Note: the PDK is modified. The flow below ran on IHP SG13G2 with a modified .lib file, in which the cells' delays, pin capacitances and power were randomly rescaled. The results are therefore not those of the original IHP SG13G2. The other PDK files (.lef, .gds, wire RC) are unchanged.

[src/rtl/imem_loader_if.sv]
// Loader-side bus: byte stream in, instruction-memory write port and status out.
interface imem_loader_if #(
    parameter int unsigned INS_ADDRESS = 32,
    parameter int unsigned INS_W       = 32
);
    logic                   load_req;
    logic [7:0]             rx_data;
    logic                   rx_valid;
    logic                   rx_ready;
    logic                   mem_we;
    logic [INS_ADDRESS-1:0] mem_waddr;
    logic [INS_W-1:0]       mem_wdata;
    logic                   cpu_hold;
    logic                   load_done;
    logic                   load_error;
    logic [15:0]            word_count;

    modport master (
        output load_req, rx_data, rx_valid,
        input  rx_ready, mem_we, mem_waddr, mem_wdata,
        input  cpu_hold, load_done, load_error, word_count
    );

    modport slave (
        input  load_req, rx_data, rx_valid,
        output rx_ready, mem_we, mem_waddr, mem_wdata,
        output cpu_hold, load_done, load_error, word_count
    );
endinterface

[src/rtl/imem_loader.sv]
// Fills instruction memory from a little-endian byte stream (16-bit word-count
// header, then 4 bytes per word) while holding the processor.
module imem_loader #(
    parameter int unsigned INS_ADDRESS = 32,
    parameter int unsigned INS_W       = 32,
    parameter int unsigned MAX_WORDS   = 16
) (
    input  logic          clk,
    input  logic          reset,
    imem_loader_if.slave  bus
);
    localparam int unsigned WC_W = 16;

    localparam logic [2:0] S_RUN   = 3'd0;
    localparam logic [2:0] S_HDR0  = 3'd1;
    localparam logic [2:0] S_HDR1  = 3'd2;
    localparam logic [2:0] S_DATA  = 3'd3;
    localparam logic [2:0] S_WRITE = 3'd4;
    localparam logic [2:0] S_DONE  = 3'd5;
    localparam logic [2:0] S_ERROR = 3'd6;

    logic [2:0]             r_state;
    logic [2:0]             w_state_nxt;
    logic                   r_rx_ready;
    logic                   r_mem_we;
    logic [INS_ADDRESS-1:0] r_mem_waddr;
    logic [INS_W-1:0]       r_mem_wdata;
    logic                   r_cpu_hold;
    logic                   r_load_done;
    logic                   r_load_error;
    logic [WC_W-1:0]        r_word_count;
    logic [WC_W-1:0]        r_words_written;
    logic [1:0]             r_byte_idx;
    logic [23:0]            r_word;
    logic                   w_accept;
    logic [WC_W-1:0]        w_hdr_count;

    assign w_accept    = bus.rx_valid & r_rx_ready;
    assign w_hdr_count = {bus.rx_data, r_word_count[7:0]};

    always_ff @(posedge clk or posedge reset) begin
        if (reset) r_state <= S_RUN;
        else       r_state <= w_state_nxt;
    end

    always_comb begin
        w_state_nxt = r_state;
        case (r_state)
            S_RUN:   if (bus.load_req) w_state_nxt = S_HDR0;
            S_HDR0:  if (w_accept) w_state_nxt = S_HDR1;
            S_HDR1: begin
                if (w_accept) begin
                    if (w_hdr_count == WC_W'(0))              w_state_nxt = S_DONE;
                    else if (w_hdr_count > WC_W'(MAX_WORDS))  w_state_nxt = S_ERROR;
                    else                                      w_state_nxt = S_DATA;
                end
            end
            S_DATA:  if (w_accept && r_byte_idx == 2'd3) w_state_nxt = S_WRITE;
            S_WRITE: begin
                if (r_words_written + WC_W'(1) == r_word_count) w_state_nxt = S_DONE;
                else                                            w_state_nxt = S_DATA;
            end
            S_DONE:  w_state_nxt = S_RUN;
            S_ERROR: if (bus.load_req) w_state_nxt = S_HDR0;
            default: w_state_nxt = S_RUN;
        endcase
    end

    // Status outputs are registered decodes of the next state.
    always_ff @(posedge clk or posedge reset) begin
        if (reset) begin
            r_rx_ready   <= 1'b0;
            r_cpu_hold   <= 1'b0;
            r_load_done  <= 1'b0;
            r_load_error <= 1'b0;
            r_mem_we     <= 1'b0;
        end else begin
            r_rx_ready   <= (w_state_nxt == S_HDR0) || (w_state_nxt == S_HDR1) ||
                            (w_state_nxt == S_DATA);
            r_cpu_hold   <= (w_state_nxt != S_RUN);
            r_load_done  <= (w_state_nxt == S_DONE);
            r_load_error <= (w_state_nxt == S_ERROR);
            r_mem_we     <= (w_state_nxt == S_WRITE);
        end
    end

    always_ff @(posedge clk or posedge reset) begin
        if (reset) begin
            r_word_count    <= '0;
            r_words_written <= '0;
            r_byte_idx      <= '0;
            r_word          <= '0;
            r_mem_waddr     <= '0;
            r_mem_wdata     <= '0;
        end else begin
            case (r_state)
                S_RUN, S_ERROR: begin
                    r_words_written <= '0;
                    r_byte_idx      <= '0;
                end
                S_HDR0: if (w_accept) r_word_count[7:0]  <= bus.rx_data;
                S_HDR1: if (w_accept) r_word_count[15:8] <= bus.rx_data;
                S_DATA: begin
                    if (w_accept) begin
                        r_byte_idx <= r_byte_idx + 2'd1;
                        case (r_byte_idx)
                            2'd0: r_word[7:0]   <= bus.rx_data;
                            2'd1: r_word[15:8]  <= bus.rx_data;
                            2'd2: r_word[23:16] <= bus.rx_data;
                            default: begin
                                // Final byte goes straight into the write register.
                                r_mem_wdata <= INS_W'({bus.rx_data, r_word});
                                r_mem_waddr <= INS_ADDRESS'({r_words_written, 2'b00});
                            end
                        endcase
                    end
                end
                S_WRITE: r_words_written <= r_words_written + WC_W'(1);
                default: ;
            endcase
        end
    end

    assign bus.rx_ready   = r_rx_ready;
    assign bus.mem_we     = r_mem_we;
    assign bus.mem_waddr  = r_mem_waddr;
    assign bus.mem_wdata  = r_mem_wdata;
    assign bus.cpu_hold   = r_cpu_hold;
    assign bus.load_done  = r_load_done;
    assign bus.load_error = r_load_error;
    assign bus.word_count = r_word_count;
endmodule

[src/flat_wrapper.sv]
// flat-port wrapper written by rule: the top's interface ports become plain ports
module imem_loader_flat 
#(
    parameter int unsigned INS_ADDRESS = 32,
    parameter int unsigned INS_W       = 32,
    parameter int unsigned MAX_WORDS   = 16
)
  (clk, reset, bus_load_req, bus_rx_data, bus_rx_valid, bus_rx_ready, bus_mem_we, bus_mem_waddr, bus_mem_wdata, bus_cpu_hold, bus_load_done, bus_load_error, bus_word_count);
  imem_loader_if #(.INS_ADDRESS(INS_ADDRESS), .INS_W(INS_W)) bus_i ();
  input  logic clk;
  input  logic reset;
  input wire logic [$bits(bus_i.load_req)-1:0] bus_load_req;
  input wire logic [$bits(bus_i.rx_data)-1:0] bus_rx_data;
  input wire logic [$bits(bus_i.rx_valid)-1:0] bus_rx_valid;
  output wire logic [$bits(bus_i.rx_ready)-1:0] bus_rx_ready;
  output wire logic [$bits(bus_i.mem_we)-1:0] bus_mem_we;
  output wire logic [$bits(bus_i.mem_waddr)-1:0] bus_mem_waddr;
  output wire logic [$bits(bus_i.mem_wdata)-1:0] bus_mem_wdata;
  output wire logic [$bits(bus_i.cpu_hold)-1:0] bus_cpu_hold;
  output wire logic [$bits(bus_i.load_done)-1:0] bus_load_done;
  output wire logic [$bits(bus_i.load_error)-1:0] bus_load_error;
  output wire logic [$bits(bus_i.word_count)-1:0] bus_word_count;
  assign bus_i.load_req = bus_load_req;
  assign bus_i.rx_data = bus_rx_data;
  assign bus_i.rx_valid = bus_rx_valid;
  assign bus_rx_ready = bus_i.rx_ready;
  assign bus_mem_we = bus_i.mem_we;
  assign bus_mem_waddr = bus_i.mem_waddr;
  assign bus_mem_wdata = bus_i.mem_wdata;
  assign bus_cpu_hold = bus_i.cpu_hold;
  assign bus_load_done = bus_i.load_done;
  assign bus_load_error = bus_i.load_error;
  assign bus_word_count = bus_i.word_count;
  imem_loader #(.INS_ADDRESS(INS_ADDRESS), .INS_W(INS_W), .MAX_WORDS(MAX_WORDS)) u_core (.clk(clk), .reset(reset), .bus(bus_i));
endmodule
[config.mk]
export PLATFORM = ihp-sg13g2
export DESIGN_NAME = imem_loader_flat
export DESIGN_NICKNAME = d
export VERILOG_FILES = /design/src/rtl/imem_loader_if.sv /design/src/rtl/imem_loader.sv /design/src/flat_wrapper.sv
export SDC_FILE = /design/constraint.sdc
export NUM_CORES = 1
export LEC_CHECK = 0
export BUFFER_PORTS_ARGS = -buffer_cell sg13g2_buf_2
export CAP_MARGIN = 20
export CORE_MARGIN = 20
export CORE_UTILIZATION = 40
export DETAILED_ROUTE_END_ITERATION = 12
export GPL_TIMING_DRIVEN = 0
export LIB_FILES = /design/modified/sg13g2_stdcell_typ_1p20V_25C.lib
export PLACE_DENSITY = 0.7
export SETUP_SLACK_MARGIN = 0.3
export SYNTH_ARGS = -nofsm -noshare
export SYNTH_HDL_FRONTEND = slang
export SYNTH_SLANG_ARGS = --single-unit
[constraint.sdc]
create_clock -name clk -period 2.94 [get_ports clk]
set_input_delay 0.441 -clock clk [delete_from_list [all_inputs] [get_ports clk]]
set_output_delay 0.441 -clock clk [all_outputs]
set_load 0.05 [all_outputs]
[ihp-sg13g2_excerpts/config.mk]
# From ihp-sg13g2/config.mk (excerpt)
# A value set with ?= is a default, which the design's own settings replace.
export DONT_USE_CELLS += \
sg13g2_lgcp_1 \
sg13g2_sighold \
sg13g2_slgcp_1 \
sg13g2_dfrbp_2
export IO_PLACER_V ?= Metal2
export IO_PLACER_H ?= Metal3
export CORE_MARGIN ?= 17.5
export PLACE_DENSITY ?= 0.65
export MIN_ROUTING_LAYER    ?= Metal2
export MAX_ROUTING_LAYER    ?= Metal5
[ihp-sg13g2_excerpts/tech.lef]
# From ihp-sg13g2/lef/sg13g2_tech.lef (excerpt)
LAYER Metal1
  TYPE ROUTING ;
  DIRECTION HORIZONTAL ;
  PITCH 0.42 ;
  WIDTH 0.16 ;
END Metal1
LAYER Metal2
  TYPE ROUTING ;
  DIRECTION VERTICAL ;
  PITCH 0.48 ;
  WIDTH 0.20 ;
END Metal2
LAYER Metal3
  TYPE ROUTING ;
  DIRECTION HORIZONTAL ;
  PITCH 0.42 ;
  WIDTH 0.20 ;
END Metal3
LAYER Metal4
  TYPE ROUTING ;
  DIRECTION VERTICAL ;
  PITCH 0.48 ;
  WIDTH 0.20 ;
END Metal4
LAYER Metal5
  TYPE ROUTING ;
  DIRECTION HORIZONTAL ;
  PITCH 0.42 ;
  WIDTH 0.20 ;
END Metal5
# From ihp-sg13g2/lef/sg13g2_stdcell.lef (excerpt)
SITE CoreSite
  CLASS CORE ;
  SIZE 0.48 BY 3.78 ;
END CoreSite
[ihp-sg13g2_excerpts/setRC.tcl]
# From ihp-sg13g2/setRC.tcl (excerpt)
# Resistance in kohm and capacitance in pF, per um of wire. Final timing uses extracted values instead.
set_layer_rc -layer Metal2 -resistance 2.53519E-03 -capacitance 1.69121E-04
set_layer_rc -layer Metal3 -resistance 1.54329E-03 -capacitance 1.82832E-04
set_layer_rc -layer Metal4 -resistance 6.31424E-04 -capacitance 1.66454E-04
set_layer_rc -layer Metal5 -resistance 6.84051E-04 -capacitance 8.57431E-05
set_wire_rc -signal -resistance 2.07259E-03 -capacitance 1.73072E-04
set_wire_rc -clock -resistance 2.48603E-03 -capacitance 1.44812E-04
[ihp-sg13g2_excerpts/modified/cells.lib]
/* modified .lib: these are not the original PDK's values */
/* An excerpt, not the whole library; the values are the modified ones that the flow read. It holds,
   for a selection of cell families, the type with the most total area after synthesis of the first
   run. Some cells of the worst setup path after synthesis of the first run are included. Some of
   that path's arcs have their delay table, with only the index points near the path's slews and
   loads. The other tables are samples, cut to their first index points. Other cells, attributes and
   tables are omitted. */
/* /design/modified/sg13g2_stdcell_typ_1p20V_25C.lib (modified) */
library (sg13g2_stdcell_typ_1p20V_25C) {
  delay_model : table_lookup;
  capacitive_load_unit (1,pf);
  leakage_power_unit : "1pW";
  time_unit : "1ns";
  voltage_unit : "1V";
  nom_voltage : 1.2;
  power_lut_template (POWER_7x7ds1) {
    variable_1 : input_transition_time;
    variable_2 : total_output_net_capacitance;
  }
  lu_table_template (TIMING_DELAY_7x7ds1) {
    variable_1 : input_net_transition;
    variable_2 : total_output_net_capacitance;
  }
  power_lut_template (passive_POWER_7x1ds1) {
    variable_1 : input_transition_time;
  }
  cell (sg13g2_a21oi_1) {
    area : 9.072;
    cell_leakage_power : 175.15;
    pin (Y) {
      direction : "output";
      function : "!((A1*A2)+B1)";
      max_capacitance : 0.3;
      timing () {
        related_pin : "A1";
        timing_sense : negative_unate;
        timing_type : combinational;
        cell_rise (TIMING_DELAY_7x7ds1) {
          index_1 ("0.0186, 0.0966, 0.174");
          index_2 ("0.001, 0.0234, 0.039");
          values ( \
            "0.0614524, 0.234101, 0.352044", \
            "0.0951686, 0.276622, 0.395121", \
            "0.113625, 0.312372, 0.432379" \
          );
        }
      }
    }
    pin (A1) {
      direction : "input";
      capacitance : 0.00280295;
    }
    pin (A2) {
      direction : "input";
      capacitance : 0.00283603;
    }
    pin (B1) {
      direction : "input";
      capacitance : 0.00267681;
    }
  }
  cell (sg13g2_and2_1) {
    area : 9.072;
    cell_leakage_power : 132.106;
    pin (X) {
      direction : "output";
      function : "(A*B)";
      max_capacitance : 0.3;
      timing () {
        related_pin : "A";
        timing_sense : positive_unate;
        timing_type : combinational;
        cell_rise (TIMING_DELAY_7x7ds1) {
          index_1 ("0.0186, 0.0966");
          index_2 ("0.001, 0.0234, 0.039");
          values ( \
            "0.0662975, 0.135082, 0.178785", \
            "0.0984872, 0.168245, 0.211872" \
          );
        }
      }
    }
    pin (A) {
      direction : "input";
      capacitance : 0.00221203;
    }
    pin (B) {
      direction : "input";
      capacitance : 0.00220642;
    }
  }
  cell (sg13g2_buf_16) {
    area : 45.36;
    cell_leakage_power : 1676.32;
    pin (X) {
      direction : "output";
      function : "A";
      max_capacitance : 4.8;
      timing () {
        related_pin : "A";
        timing_sense : positive_unate;
        timing_type : combinational;
        cell_rise (TIMING_DELAY_7x7ds1) {
          index_1 ("0.0186, 0.0966");
          index_2 ("0.001, 0.3744");
          values ( \
            "0.0783574, 0.181919", \
            "0.131054, 0.236286" \
          );
        }
      }
      internal_power () {
        related_pin : "A";
        rise_power (POWER_7x7ds1) {
          index_1 ("0.0186, 0.0966");
          index_2 ("0.001, 0.3744, 0.624");
          values ( \
            "0.0776423, 0.086403, 0.086987", \
            "0.0764214, 0.0825021, 0.0845202" \
          );
        }
      }
    }
    pin (A) {
      direction : "input";
      capacitance : 0.0129579;
    }
  }
  cell (sg13g2_dfrbpq_1) {
    area : 48.9888;
    cell_leakage_power : 975.086;
    pin (Q) {
      direction : "output";
      function : "IQ";
      max_capacitance : 0.3;
      timing () {
        related_pin : "CLK";
        timing_sense : non_unate;
        timing_type : rising_edge;
        cell_rise (TIMING_DELAY_7x7ds1) {
          index_1 ("0.0186, 0.0966, 0.174");
          index_2 ("0.001, 0.0234, 0.039");
          values ( \
            "0.186011, 0.263652, 0.315198", \
            "0.230721, 0.309045, 0.360729", \
            "0.261267, 0.339448, 0.391118" \
          );
        }
      }
    }
    pin (CLK) {
      direction : "input";
      capacitance : 0.00224344;
      internal_power () {
        rise_power (passive_POWER_7x1ds1) {
          index_1 ("0.0186, 0.0966");
          values ( \
            "0.0153551, 0.0148181" \
          );
        }
      }
    }
    pin (D) {
      direction : "input";
      capacitance : 0.00114989;
    }
    pin (RESET_B) {
      direction : "input";
      capacitance : 0.00412019;
    }
    ff (IQ,IQN) {
      clear : "RESET_B'";
      clocked_on : "CLK";
      next_state : "D";
    }
  }
  cell (sg13g2_inv_1) {
    area : 5.4432;
    cell_leakage_power : 124.746;
    pin (Y) {
      direction : "output";
      function : "!(A)";
      max_capacitance : 0.3;
      timing () {
        related_pin : "A";
        timing_sense : negative_unate;
        timing_type : combinational;
        cell_rise (TIMING_DELAY_7x7ds1) {
          index_1 ("0.0186, 0.0966");
          index_2 ("0.001, 0.0234, 0.039");
          values ( \
            "0.0257059, 0.106121, 0.160171", \
            "0.0497917, 0.159224, 0.215427" \
          );
        }
      }
    }
    pin (A) {
      direction : "input";
      capacitance : 0.00232263;
    }
  }
  cell (sg13g2_mux2_1) {
    area : 18.144;
    cell_leakage_power : 231.559;
    pin (X) {
      direction : "output";
      function : "(!S*A0)+(S*A1)";
      max_capacitance : 0.3;
      timing () {
        related_pin : "A0";
        timing_sense : positive_unate;
        timing_type : combinational;
        cell_rise (TIMING_DELAY_7x7ds1) {
          index_1 ("0.0186, 0.0966");
          index_2 ("0.001, 0.0234");
          values ( \
            "0.0909821, 0.172309", \
            "0.13188, 0.213591" \
          );
        }
      }
      internal_power () {
        related_pin : "S";
        rise_power (POWER_7x7ds1) {
          index_1 ("0.0186, 0.0966");
          index_2 ("0.001, 0.0234, 0.039");
          values ( \
            "0.00880447, 0.00917365, 0.00920032", \
            "0.00871587, 0.00906633, 0.00912298" \
          );
        }
      }
    }
    pin (A0) {
      direction : "input";
      capacitance : 0.00269713;
    }
    pin (A1) {
      direction : "input";
      capacitance : 0.00279807;
    }
    pin (S) {
      direction : "input";
      capacitance : 0.0048988;
    }
  }
  cell (sg13g2_nand2_1) {
    area : 7.2576;
    cell_leakage_power : 99.1196;
    pin (Y) {
      direction : "output";
      function : "!(A*B)";
      max_capacitance : 0.3;
    }
    pin (A) {
      direction : "input";
      capacitance : 0.00236646;
    }
    pin (B) {
      direction : "input";
      capacitance : 0.00244206;
    }
  }
  cell (sg13g2_nand3_1) {
    area : 9.072;
    pin (Y) {
      direction : "output";
      function : "!(A*B*C)";
      max_capacitance : 0.3;
      timing () {
        related_pin : "C";
        timing_sense : negative_unate;
        timing_type : combinational;
        cell_fall (TIMING_DELAY_7x7ds1) {
          index_1 ("0.0186, 0.0966");
          index_2 ("0.001, 0.0234");
          values ( \
            "0.0508645, 0.171337", \
            "0.0737747, 0.199149" \
          );
        }
      }
    }
    pin (A) {
      direction : "input";
      capacitance : 0.00236141;
    }
    pin (B) {
      direction : "input";
      capacitance : 0.00246778;
    }
    pin (C) {
      direction : "input";
      capacitance : 0.00244292;
    }
  }
  cell (sg13g2_nor3_1) {
    area : 9.072;
    cell_leakage_power : 137.872;
    pin (Y) {
      direction : "output";
      function : "!(A+B+C)";
      max_capacitance : 0.3;
    }
    pin (A) {
      direction : "input";
      capacitance : 0.00264966;
    }
    pin (B) {
      direction : "input";
      capacitance : 0.00265959;
    }
    pin (C) {
      direction : "input";
      capacitance : 0.00255091;
    }
  }
  cell (sg13g2_nor4_2) {
    area : 21.7728;
    pin (Y) {
      direction : "output";
      function : "!(A+B+C+D)";
      max_capacitance : 0.6;
      timing () {
        related_pin : "B";
        timing_sense : negative_unate;
        timing_type : combinational;
        cell_rise (TIMING_DELAY_7x7ds1) {
          index_1 ("0.0186, 0.0966");
          index_2 ("0.001, 0.0468, 0.078");
          values ( \
            "0.147899, 0.529881, 0.786355", \
            "0.183163, 0.566992, 0.823979" \
          );
        }
      }
    }
    pin (A) {
      direction : "input";
      capacitance : 0.00506781;
    }
    pin (B) {
      direction : "input";
      capacitance : 0.0050311;
    }
    pin (C) {
      direction : "input";
      capacitance : 0.00499141;
    }
    pin (D) {
      direction : "input";
      capacitance : 0.00486989;
    }
  }
  cell (sg13g2_o21ai_1) {
    area : 9.072;
    cell_leakage_power : 139.304;
    pin (Y) {
      direction : "output";
      function : "!((A1+A2)*B1)";
      max_capacitance : 0.3;
      timing () {
        related_pin : "A2";
        timing_sense : negative_unate;
        timing_type : combinational;
        cell_rise (TIMING_DELAY_7x7ds1) {
          index_1 ("0.0186, 0.0966, 0.174");
          index_2 ("0.001, 0.0234, 0.039");
          values ( \
            "0.068426, 0.253146, 0.378771", \
            "0.10284, 0.294831, 0.420868", \
            "0.126994, 0.33555, 0.4621" \
          );
        }
      }
    }
    pin (A1) {
      direction : "input";
      capacitance : 0.00296696;
    }
    pin (A2) {
      direction : "input";
      capacitance : 0.00293973;
    }
    pin (B1) {
      direction : "input";
      capacitance : 0.00282447;
    }
  }
  cell (sg13g2_or3_1) {
    area : 12.7008;
    cell_leakage_power : 234.092;
    pin (X) {
      direction : "output";
      function : "(A+B+C)";
      max_capacitance : 0.3;
      timing () {
        related_pin : "C";
        timing_sense : positive_unate;
        timing_type : combinational;
        cell_fall (TIMING_DELAY_7x7ds1) {
          index_1 ("0.0186, 0.0966");
          index_2 ("0.001, 0.0234");
          values ( \
            "0.135168, 0.224832", \
            "0.169566, 0.260011" \
          );
        }
      }
    }
    pin (A) {
      direction : "input";
      capacitance : 0.00262017;
    }
    pin (B) {
      direction : "input";
      capacitance : 0.00255291;
    }
    pin (C) {
      direction : "input";
      capacitance : 0.00242711;
    }
  }
  cell (sg13g2_tielo) {
    area : 7.2576;
    cell_leakage_power : 112.225;
    pin (L_LO) {
      direction : "output";
      function : "0";
    }
  }
  cell (sg13g2_xnor2_1) {
    area : 14.5152;
    cell_leakage_power : 190.872;
    pin (Y) {
      direction : "output";
      function : "!(A^B)";
      max_capacitance : 0.3;
      timing () {
        related_pin : "A";
        timing_sense : non_unate;
        timing_type : combinational;
        cell_fall (TIMING_DELAY_7x7ds1) {
          index_1 ("0.0966, 0.174, 0.3294, 0.6408");
          index_2 ("0.001, 0.0234, 0.039");
          values ( \
            "0.0725271, 0.169701, 0.231044", \
            "0.0901853, 0.199663, 0.263411", \
            "0.11457, 0.249263, 0.320304", \
            "0.146299, 0.327096, 0.413693" \
          );
        }
      }
    }
    pin (A) {
      direction : "input";
      capacitance : 0.00517205;
    }
    pin (B) {
      direction : "input";
      capacitance : 0.00468125;
    }
  }
}
The following results are with the modified .lib, not the original.
## After elaboration in Yosys (flattened, before gate mapping)

Cells that the tools add are included.

- Register bits: 114
- Latch bits: 0
- Bits in writable memories: 0
- Bits in read-only memories: 0
- Input port bits: 12
- Output and inout port bits: 85
- Word-level logic and storage cells: 65
- Memories kept: 0

- $add $sub $neg: 2
- $mul: 0
- Divide/modulo/power cells: 0
- Magnitude comparators: 1
- Equality and inequality tests: 16
- Shifts and indexed selects: 0
- Muxes and demuxes: 11
- Bitwise operators: 2
- Reduce and logical (&&, ||, !) cells: 18

Operators by type and width:

| cell | number |
|---|---|
| $pmux W16 S2 | 1 |
| $mux W3 | 7 |
| $add A16 B1 Y16 const B | 1 |
| $eq A16 B16 Y1 | 1 |
| $gt A16 B5 Y1 const B | 1 |
| $logic_not A16 Y1 | 1 |
| $eq A3 B3 Y1 const B | 5 |
| $pmux W3 S5 | 1 |
| $eq A3 B2 Y1 const B | 4 |
| $reduce_and A3 Y1 | 4 |
| $eq A3 B1 Y1 const B | 2 |
| $reduce_and A2 Y1 | 3 |
| $eq A2 B2 Y1 const B | 2 |
| $pmux W2 S2 | 1 |
| $reduce_bool A2 Y1 | 2 |
| $logic_not A3 Y1 | 1 |
| $reduce_bool A3 Y1 | 1 |
| $reduce_or A3 Y1 | 1 |
| $add A2 B1 Y2 const B | 1 |
| $eq A2 B1 Y1 const B | 1 |
| $logic_not A2 Y1 | 1 |
| $logic_or A1 B1 Y1 | 2 |
| $mux W2 | 1 |
| $ne A2 B1 Y1 const B | 1 |
| other kinds (4) | 4 |

## Logic depth before layout (Yosys ltp)

Gate-level depths: netlist of the first run.

- Depth in word-level cells: 8
- Mapped depth: 9

## Worst setup path after synthesis of the first run

Ideal clock, no wire load.

- Path kind: register -> register
- Start point: register u_core.r_words_written[2]
- End point: register u_core.r_load_done (netlist: u_core.bus.load_done)
- Setup time: 154 ps
- Arrival: 1453 ps
- Path slack: 1332 ps
- Cell stages (with the launch flop): 9
- Buffers on the path: 2
- Path through: dfrbpq_1 -> buf_16 -> nand3_1 -> buf_4 -> nor4_2 -> xnor2_1 -> or4_1 -> or3_1 -> o21ai_1

- Longest elaborated chain between the ends: 5

RTL lines:

| what | line | text |
|---|---|---|
| start: declaration | imem_loader.sv:32 | `logic [WC_W-1:0] r_words_written;` |
| start signal: assignment | imem_loader.sv:118 | `S_WRITE: r_words_written <= r_words_written + WC_W'(1);` |
| $add A16 B1 Y16 | imem_loader.sv:60 | `if (r_words_written + WC_W'(1) == r_word_count) w_state_nxt = S_DONE;` |
| $eq A16 B16 Y1 | imem_loader.sv:60 |  |
| $mux W3 | imem_loader.sv:60 |  |
| $pmux W3 S5 | imem_loader.sv:48 | `case (r_state)` |
| $eq A3 B3 Y1 | imem_loader.sv:81 | `r_load_done <= (w_state_nxt == S_DONE);` |
| end signal: assignment | imem_loader.sv:81 |  |
| end: declaration | imem_loader.sv:29 | `logic r_load_done;` |

Every way passes these cells.
A chain may end at the register's enable or synchronous reset.

## Final worst setup path of the first run

- Start point: register u_core.r_state[1]
- End point: register u_core.r_mem_waddr[11] (netlist: u_core.bus.mem_waddr[11])

- Longest elaborated chain between the ends: 2

RTL lines:

| what | line | text |
|---|---|---|
| start: declaration | imem_loader.sv:22 | `logic [2:0] r_state;` |
| start signal: assignment | imem_loader.sv:43 | `else r_state <= w_state_nxt;` |
| $eq A3 B2 Y1 | imem_loader.sv:96 | `case (r_state)` |
| $reduce_and A3 Y1 (no source line) | -- |  |
| end signal: assignment | imem_loader.sv:113 | `r_mem_waddr <= INS_ADDRESS'({r_words_written, 2'b00});` |
| end: declaration | imem_loader.sv:26 | `logic [INS_ADDRESS-1:0] r_mem_waddr;` |

Every way passes these cells.

## Cells and area after synthesis of the first run, for the excerpt's cell types

Instances and area:

| cell type | number | total area (um2) |
|---|---|---|
| dfrbpq_1 | 114 | 5584.7 |
| mux2_1 | 91 | 1651.1 |
| buf_16 | 8 | 362.9 |
| o21ai_1 | 37 | 335.7 |
| xnor2_1 | 13 | 188.7 |
| nand2_1 | 23 | 166.9 |
| nor3_1 | 16 | 145.2 |
| nand3_1 | 14 | 127.0 |
| nor4_2 | 4 | 87.1 |
| a21oi_1 | 9 | 81.6 |
| inv_1 | 11 | 59.9 |
| and2_1 | 5 | 45.4 |
| or3_1 | 3 | 38.1 |
| tielo | 1 | 7.3 |
| other types (22) | 137 | 1460.5 |
| total | 486 | 10342.0 |

## Cell delays on the worst setup path before layout of the first run

Ideal clock, no wire load.

- Path kind: register -> register
- Clock arrival at the launching flip-flop: 0.0000 ns

Arc by arc:

| cell type | arc | edge in and out | input slew (ns) | fanout | output load (pF) | arc delay (ns) | arrival at the output (ns) |
|---|---|---|---|---|---|---|---|
| dfrbpq_1 | CLK -> Q | rise -> rise | 0.0000 | 1 | 0.0132 | 0.2175 | 0.2175 |
| buf_16 | A -> X | rise -> rise | 0.0760 | 8 | 0.0253 | 0.1240 | 0.3414 |
| nand3_1 | C -> Y | rise -> fall | 0.0322 | 1 | 0.0027 | 0.0640 | 0.4055 |
| buf_4 | A -> X | fall -> fall | 0.0541 | 9 | 0.0354 | 0.1449 | 0.5503 |
| nor4_2 | B -> Y | fall -> rise | 0.0592 | 4 | 0.0131 | 0.2674 | 0.8178 |
| xnor2_1 | A -> Y | rise -> fall | 0.2409 | 1 | 0.0026 | 0.1093 | 0.9270 |
| or4_1 | A -> X | fall -> fall | 0.0557 | 3 | 0.0073 | 0.2678 | 1.1949 |
| or3_1 | C -> X | fall -> fall | 0.0670 | 2 | 0.0056 | 0.1748 | 1.3697 |
| o21ai_1 | A2 -> Y | fall -> rise | 0.0506 | 1 | 0.0011 | 0.0838 | 1.4535 |

- Arrival: 1.4535 ns
- Data required time: 2.7858 ns
- Path slack: 1.3323 ns

The following results are with the modified .lib, not the original.
==> reports/metrics.yaml, run 1 <==
hold_buffers: 0
p_leak_nw: 1540
path_clk_slew_ns: 0.03
cp.required_ns: 3.28
grt_pass1_wl_um: 32700
grt_usage_pct: 7.35
crit_type: "reg2reg"
wl_um: 21500
drtIter0Drc: 180
syn_area_per_cell_sq_um: 21.3
grt_max_degree: 17
fp.dieH_um: 201
drt-metal2-wl_um: 11500
final_common_cell: "dfrbpq_1"
io_pins: 97
syn_area_sq_um: 10300
path_max_fanout: 8
vias: 4174
switching_share_pct: 20.1
outcome: "complete, but fails checks"
power.total_mw: 7.45
start_util_pct: 41.6
peakVddDrop_v: 0.00481
maxSlewViolCount: 0
start_kind: "flip-flop"
maxCapViolCount: 0
p_int_mw: 5.95
rsz0062_at_grt: "no"
firstDrtPassIters: 4
nWellTaps: 0
dp_hpwl_um: 16000
wl_metal3_um: 9410
dieArea_sq_um: 40300
min_period_over_period_pct: 80.8
clock_sinks: 114
fp.dieW_um: 201
antenna_found_initial: 0
yosysWarnings: 1
clock_skew_ns: 0.00810
portBuffers: 72
grt_overflow_total: 0
yosys_register_bits: 114
switching_power_mw: 1.50
ys.flop_type: "dfrbpq_1"
fmax_mhz: 421
setup_violations: 0
gp_congestion: 0.537
drt.antenna.violating_nets: 0
power_frac_comb_pct: 18.1
vias_per_cell: 6.18
drc_errors: 0
period_needed_ns: 2.38
metal4_length_um: 619
drv_fanout: 1
cts_buffers: 49
antennaDiodeCount: 0
fill_cells: 1349
violations: "max-fanout violations"
final_cell_mix: "dfrbpq_1 (114), buf_2 (94), mux2_1 (91)"
final_hold_viol_count: 0
syn2layout_area_growth_pct: 25.4
seqPwrFrac_pct: 51.7
drive_gt1_share_pct: 26.1
routedWlPerCell_um: 31.9
cts_root_buf: "buf_8"
synth_cell_type_count: 36
cts_tree: "done"
htreeDepth: 5
clk_path_buf_depth: 3
synth_cells: 486
synth-seq-area-share_pct: 54.0
slew-limit-headroom_pct: 84.9
rows: 41
clkPwrFrac_pct: 30.2
tightest_slew_ns: 0.379
hold_path.class: "in2reg"
arrival_ns: 2.72
postCtsSetupBuffers: 0
crit_path_end_kind: "flip-flop"
cts_resized: 1
nNetsFinal: 675
grt_pass1_vias: 4443
insertion_delay_ns: 0.49
tns_ns: 0
power_density_nw_per_um2: 574
core-area_sq_um: 24800
-- critical path, cell delays in order (launching register included) --
cell and delay [ns]:
dfrbpq_1 0.20, buf_2 0.12, buf_1 0.23, nor2b_1 0.29, nand2b_2 0.09, nor2_1 0.09, buf_2 0.19, buf_8 0.14
buf_2 0.23, buf_8 0.19, buf_2 0.22, mux2_1 0.24
-- layer usage --
layer	global-route usage, %	share of wire, %	vias up
Metal5	0	0	-
Metal4	0.133	2.9	0
Metal3	11.7	44	119
Metal2	18.2	53	1940
Metal1	-	-	2115
-- stage by stage --
step | setup slack, ns | hold WS [ns] | instance area (sq um) | std cells | utilization (%)
CTS | 0.366 | 0.280 | 13000 | 675 | 52.2
global route | 0.373 | 0.285 | 13000 | 675 | 52.2
finish | 0.565 | 0.298 | 13000 | 675 | 52.2
global placement | 0.629 | 0.363 | 11100 | 573 | 44.7
detailed placement | 0.247 | 0.366 | 11400 | 612 | 45.8
floorplan | 1.20 | 0.348 | 10500 | 501 | -
-- flip-flops by register name (all words and copies together) (netlist names) --
signal                  count
u_core.bus.cpu_hold         1
u_core.bus.load_done        1
u_core.bus.rx_ready         1
u_core.r_words_written     16
u_core.bus.mem_we           1
u_core.bus.mem_waddr       16
u_core.r_state              3
u_core.bus.mem_wdata       32
u_core.bus.load_error       1
u_core.bus.word_count      16
u_core.r_word              24
u_core.r_byte_idx           2
-- path summary, 6_finish.rpt --
kind                                          startpoint                  endpoint  slack [ns]  cells after the start
min in group asynchronous                          reset          u_core.r_word[9]        0.48                      3
worst min-delay path                      bus_rx_data[6]         u_core.r_word[22]        0.30                      2
max in group asynchronous                          reset  u_core.bus.mem_wdata[15]        1.63                      5
worst max register to register         u_core.r_state[1]  u_core.bus.mem_waddr[11]        0.56                     11
worst min register to register  u_core.bus.mem_waddr[14]  u_core.bus.mem_waddr[14]        0.37                      1
worst max-delay path                   u_core.r_state[1]  u_core.bus.mem_waddr[11]        0.56                     11
-- cells by family after synthesis --
logic type      Yosys count  share of synthesized area (%)
mux                      92                           16.2
compound gates           55                           5.14
buf+inv                  79                           10.1
other cells               1                         0.0702
xor+xnor                 19                           2.67
simple gates            126                           11.9
flops                   114                           54.0
-- synthesized netlist by cell type, drive strengths merged, types with 9 or more instances --
library cell    n  share of area, %
nor3           20               2.0
nand2          23               1.6
o21ai          37               3.2
xnor2          13               1.8
nor2           19               1.4
dfrbpq        114                54
nor4           10               1.5
mux2           92                16
nand3          14               1.2
inv            11              0.58
nand4           9              0.95
nor2b          11               1.0
buf            68               9.5
a21oi           9              0.79
-- layout make-up --
type                    instances  area, sq um  share of cell area, %
inverters                      11         61.7                  0.476
clock buffers                  49         1500                   11.6
repair buffers                111          940                   7.24
flip-flops and latches        114         5580                   43.0
multi-input cells             292         3710                   28.6
plain buffers                  68          985                   7.59
tie cells                      16          116                  0.895
clock inverters                14         76.2                  0.587
-- power by group through the flow --
stage | sequential, mW | combinational (mW) | clock, mW
floorplan | 4.16 | 0.654 | 0
global placement | 3.87 | 1.30 | 0
detailed placement | 3.88 | 1.35 | 0
CTS | 3.86 | 1.36 | 2.27
global route | 3.89 | 1.45 | 2.35
finish | 3.85 | 1.35 | 2.25
(Power assumes the default switching activity.)
==> inputs of run 2 (changes only) <==
PLACE_DENSITY = 0.72   (was 0.7)
clock period = 2.01 ns   (was 2.94 ns; I/O delays follow)
The following results are with the modified .lib, not the original.
==> reports/metrics.yaml, run 2 (synthesis gave the netlist of run 1 again) <==
final_hold_viol_count: 0  # unchanged
drc_errors: 0  # unchanged
regToRegStartpoint: "u_core.r_words_written[1]"
io_pins: 97  # unchanged
hold_buffers: 0  # unchanged
antenna_found_initial: 0  # unchanged
dieArea_sq_um: 40300  # unchanged
clk_path_buf_depth: 3  # unchanged
path_clk_slew_ns: 0.03  # about the same
portBuffers: 72  # unchanged
drv_fanout: 1  # unchanged
grt_pass1_vias: 4516  # +1.6%
drtIter0Drc: 174  # -3.3%
insertion_delay_ns: 0.49  # about the same
largest_reg_flops: 32  # unchanged
arrival_ns: 2.37  # -0.35 ns
fp.dieH_um: 201  # unchanged
min_period_over_period_pct: 100  # +20 points
cts_buffers: 49  # unchanged
worstReg2RegEnd: "u_core.r_words_written[10]"
worstHoldStart: "bus_rx_data[6]"
peakVddDrop_v: 0.00745  # +55%
fp.dieW_um: 201  # unchanged
vias_per_cell: 6.13  # -0.93%
place_area_sq_um: 11400  # about the same
nNetsFinal: 721  # +6.8%
fin_ws_ns: -0.00833  # -0.573 ns
cp.required_ns: 2.36  # -0.92 ns
crit_path_end_kind: "flip-flop"
htreeDepth: 5  # unchanged
holdPathEnd: "u_core.bus.word_count[14]"
routedWlPerCell_um: 31.3  # -1.9%
antennaDiodeCount: 0  # unchanged
final_cell_mix: "dfrbpq_1 (111), buf_2 (94), mux2_1 (91)"
reg2reg_depth: 15  # +4
crit_type: "reg2reg"
rsz0062_at_grt: "yes"
slew-limit-headroom_pct: 85.5  # +0.67 points
gp_congestion: 0.544  # +1.3%
syn2layout_area_growth_pct: 34.0
path_max_fanout: 8  # unchanged
power.total_mw: 11.0  # +48%
maxSlewViolCount: 0  # unchanged
cts_tree: "done"
drt-metal2-wl_um: 11700  # +1.2%
core-area_sq_um: 24800  # unchanged
fmax_mhz: 495  # +18%
drt.antenna.violating_nets: 0  # unchanged
cts_root_buf: "buf_8"
grt_max_degree: 17  # unchanged
r2r_slack_ns: -0.008  # -0.57 ns
hold_depth: 2  # unchanged
setup_violations: 2  # +2
start_kind: "flip-flop"
vias: 4417  # +5.8%
drive_gt1_share_pct: 30.2  # +4.2 points
hold_path.class: "in2reg"
violations: "max-fanout violations, negative setup slack"
wl_metal3_um: 9820  # +4.4%
nWellTaps: 0  # unchanged
start_util_pct: 41.6  # unchanged
finalInstanceArea_sq_um: 13900  # +6.8%
power_density_nw_per_um2: 797  # +39%
fill_cells: 1270  # -5.9%
outcome: "complete, but fails checks"
final_common_cell: "dfrbpq_1"
wl_um: 22600  # +4.8%
metal4_length_um: 1100  # +78%
period_needed_ns: 2.02  # -0.357 ns
firstDrtPassIters: 4  # unchanged
grt_pass1_wl_um: 33000  # +0.75%
p_leak_nw: 1470  # -5.0%
dp_slack_ns: -0.673  # -0.919 ns
grt_usage_pct: 7.37  # +0.027 points
maxCapViolCount: 0  # unchanged
dp_hpwl_um: 16100  # +0.38%
rows: 41  # unchanged
grt_overflow_total: 0  # unchanged
clock_skew_ns: 0.00944  # +0.00134 ns
clock_sinks: 114  # unchanged
tightest_slew_ns: 0.363  # -0.0168 ns
## run 2: cell count changes in the layout (fill, tap and decap cells not counted), moves of 3 or more
cell and delta:
buf_1 +23, buf_16 +7, nor3_2 +4, a21oi_2 +3, dfrbpq_1 -3, a21oi_1 -3
buf_8 +8, buf_4 +8, dfrbpq_2 +3, nor3_1 -4
## run 2: through the flow
stage          utilization [%]   TNS, ns  cells  hold WS [ns]
3_5_place_dp              45.9     -9.05    613         0.364
6_report                  55.8  -0.00842    721         0.148
3_3_place_gp              44.7    -14.19    573         0.364
2_1_floorplan                -         0    501         0.348
4_1_cts                   54.4         0    701         0.142
5_1_grt                   55.8    -0.250    721         0.137
## run 2: critical path, cell delays in order, from the launching register on
cell      delay, ns
dfrbpq_2       0.23
buf_16         0.11
buf_16         0.09
nand3_1        0.09
buf_8          0.15
buf_16         0.11
nor4_2         0.23
buf_1          0.18
buf_2          0.12
buf_2          0.11
buf_2          0.11
and2_2         0.11
buf_1          0.10
o21ai_1        0.08
nand2_1        0.05
nand2_1        0.04
## run 2: what timing repair did
action                                  CTS  global route
resized for setup                        52            31
endpoints found under the setup margin   67            51
pin swaps                                19            15
gates cloned                              0             0
setup buffers                            25            20
## run 2: layer usage
layer	global-route usage (%)	part of all wire, %	vias up
Metal3	11.7	44	161
Metal2	18.3	52	2049
Metal5	0	0	-
Metal1	-	-	2207
Metal4	0.166	4.9	0
## run 2: how the worst max path moves through the flow
| stage | from | end | slack [ns] | cells past startpoint |
|---|---|---|---|---|
| floorplan | u_core.r_words_written[2] | u_core.bus.load_done | 0.40 | 8 |
| global placement | reset | u_core.bus.mem_waddr[12] | -0.15 | 2 |
| detailed placement | u_core.r_state[1] | u_core.bus.mem_waddr[11] | -0.67 | 11 |
| CTS | u_core.r_words_written[1] | u_core.bus.load_done | 0.04 | 10 |
| global route | u_core.r_words_written[1] | u_core.r_words_written[11] | -0.08 | 14 |
| finish | u_core.r_words_written[1] | u_core.r_words_written[10] | -0.008 | 15 |
## run 2: power breakdown
part	internal, mW	switching (mW)
Combinational	0.911	1.22
Sequential	5.39	0.247
Clock	2.51	0.769
Total	8.81	2.23
## run 2: area by class of cell
cell class	count	area, sq um	area share, %
Inverter	11	61.7	0.445
Multi-Input combinational cell	292	3800	27.4
Timing Repair Buffer	157	1570	11.3
Clock buffer	49	1500	10.9
Tie cell	16	116	0.838
Buffer	68	1150	8.29
Clock inverter	14	76.2	0.550
Sequential cell	114	5590	40.3
==> inputs of run 3 (changes only) <==
BUFFER_PORTS_ARGS = -buffer_cell sg13g2_buf_4   (was -buffer_cell sg13g2_buf_2)
The following results are with the modified .lib, not the original.
==> reports/metrics.yaml, run 3 (synthesis gave the netlist of run 1 again) <==
insertion_delay_ns: 0.49  # about the same
cts_buffers: 49  # unchanged
metal4_length_um: 1070  # -2.6%
start_kind: "flip-flop"
drtIter0Drc: 250  # +44%
htreeDepth: 5  # unchanged
clk_path_buf_depth: 3  # unchanged
hold_depth: 2  # unchanged
wl_um: 22500  # -0.28%
period_needed_ns: 1.91  # -0.107 ns
setup_violations: 0  # -2
worst_hold_slack_ns: 0.146  # -0.00215 ns
final_hold_viol_count: 0  # unchanged
dieArea_sq_um: 40300  # unchanged
cp.required_ns: 2.34  # -0.02 ns
vias_per_cell: 6.09  # -0.65%
maxSlewViolCount: 0  # unchanged
violations: "max-fanout violations"
largest_reg_flops: 32  # unchanged
cts_root_buf: "buf_8"
crit_path_end_kind: "flip-flop"
drt-metal2-wl_um: 11700  # +0.78%
grt_pass1_vias: 4423  # -2.1%
syn2layout_area_growth_pct: 37.6
gp_congestion: 0.544  # about the same
drc_errors: 0  # unchanged
reg2reg_depth: 10  # -5
drv_fanout: 1  # unchanged
nWellTaps: 0  # unchanged
post-route-util_pct: 57.3  # +1.5 points
antennaDiodeCount: 0  # unchanged
path_max_fanout: 8  # unchanged
grt_pass1_wl_um: 33000  # about the same
fp.dieH_um: 201  # unchanged
rows: 41  # unchanged
clock_sinks: 114  # unchanged
outcome: "complete, but fails checks"
crit_slowest_cell: "mux2_1"
fmax_mhz: 523  # +5.6%
fp.dieW_um: 201  # unchanged
dpl.cell_count: 613  # unchanged
finalNonFillerCells: 717  # -0.55%
power_density_nw_per_um2: 789  # -1.0%
slowest_delay_ns: 0.25  # +0.02 ns
antenna_found_initial: 0  # unchanged
wl_metal3_um: 9700  # -1.3%
path_clk_slew_ns: 0.03  # about the same
drt.antenna.violating_nets: 0  # unchanged
hold_path.class: "in2reg"
grt_overflow_total: 0  # unchanged
nNetsFinal: 717  # -0.55%
min_period_over_period_pct: 95.1  # -5.3 points
final_common_cell: "dfrbpq_1"
final_cell_mix: "dfrbpq_1 (112), mux2_1 (91), buf_1 (85)"
drive_gt1_share_pct: 29.6  # -0.67 points
crit_top_cell: "buf_16"
rsz0062_at_grt: "yes"
hold_buffers: 0  # unchanged
crit_type: "reg2reg"
tightest_slew_ns: 0.376  # +0.0132 ns
maxCapViolCount: 0  # unchanged
slew-limit-headroom_pct: 85.0  # -0.52 points
grt_max_degree: 17  # unchanged
grt_usage_pct: 7.42  # +0.044 points
peakVddDrop_v: 0.0166  # +120%
dp_hpwl_um: 16000  # -0.27%
power.total_mw: 11.2  # +1.6%
routedWlPerCell_um: 31.4  # +0.28%
arrival_ns: 2.24  # -0.13 ns
crit_chain: "buf_16 -> buf_16 -> nand3_1 -> buf_8 -> buf_16 -> nor3_2 -> mux2_1 -> nor3_2 -> or3_1 -> o21ai_1"
p_leak_nw: 1440  # -1.9%
io_pins: 97  # unchanged
start_util_pct: 41.6  # unchanged
clock_skew_ns: 0.0122  # +0.00275 ns
cts_tree: "done"
core-area_sq_um: 24800  # unchanged
portBuffers: 72  # unchanged
vias: 4364  # -1.2%
fin_ws_ns: 0.0983  # +0.107 ns
dp_slack_ns: -0.631  # +0.0423 ns
firstDrtPassIters: 5  # +1
-- run 3: metrics by stage --
step | cell area [sq um] | setup TNS [ns]
5_1_grt | 14200 | 0
4_1_cts | 13800 | 0
3_5_place_dp | 11800 | -8.58
6_report | 14200 | 0
3_3_place_gp | 11500 | -14.11
2_1_floorplan | 10500 | 0
-- run 3: repair_timing --
item | CTS | global route
endpoints found under the setup margin | 67 | 51
gates resized for setup | 49 | 29
setup buffers | 15 | 26
pin swaps | 22 | 12
endpoints found under the hold margin | 0 | 0
-- run 3: layout make-up --
class                   count  area (sq um)
tie cells                  16           116
fillers                  1239         10600
multi-input cells         292          3770
plain buffers              68          1160
repair buffers            153          1950
clock buffers              49          1500
flip-flops and latches    114          5590
clock inverters            14          76.2
inverters                  11          61.7
-- run 3: critical path, delay by kind of cell (launching register included) --
family	cells	cell delay, ns
mux	1	0.25
flops	1	0.23
buf+inv	4	0.44
compound gates	1	0.11
simple gates	4	0.71
-- run 3: worst paths after layout --
check | slack, ns | from | endpoint
setup reg to reg | 0.1 | u_core.r_words_written[1] | u_core.bus.load_done
min in group asynchronous | 0.33 | reset | u_core.r_word[19]
hold reg to reg | 0.38 | u_core.r_word[15] | u_core.bus.mem_wdata[15]
setup / recovery | 0.1 | u_core.r_words_written[1] | u_core.bus.load_done
hold / removal | 0.15 | bus_rx_data[6] | u_core.bus.word_count[6]
max in group asynchronous | 0.69 | reset | u_core.bus.load_done
-- run 3: power breakdown --
| part | internal (mW) | switching (mW) | total [mW] |
|---|---|---|---|
| Combinational | 1.06 | 1.22 | 2.28 |
| Sequential | 5.39 | 0.271 | 5.66 |
| Clock | 2.51 | 0.774 | 3.29 |
| Total | 8.96 | 2.27 | 11.2 |
-- run 3: metal layers --
metal,share of wire (%),global-route usage (%),vias up
Metal1,-,-,2194
Metal2,52,18.5,2002
Metal3,43,11.7,168
Metal4,4.8,0.199,0
Metal5,0,0,-
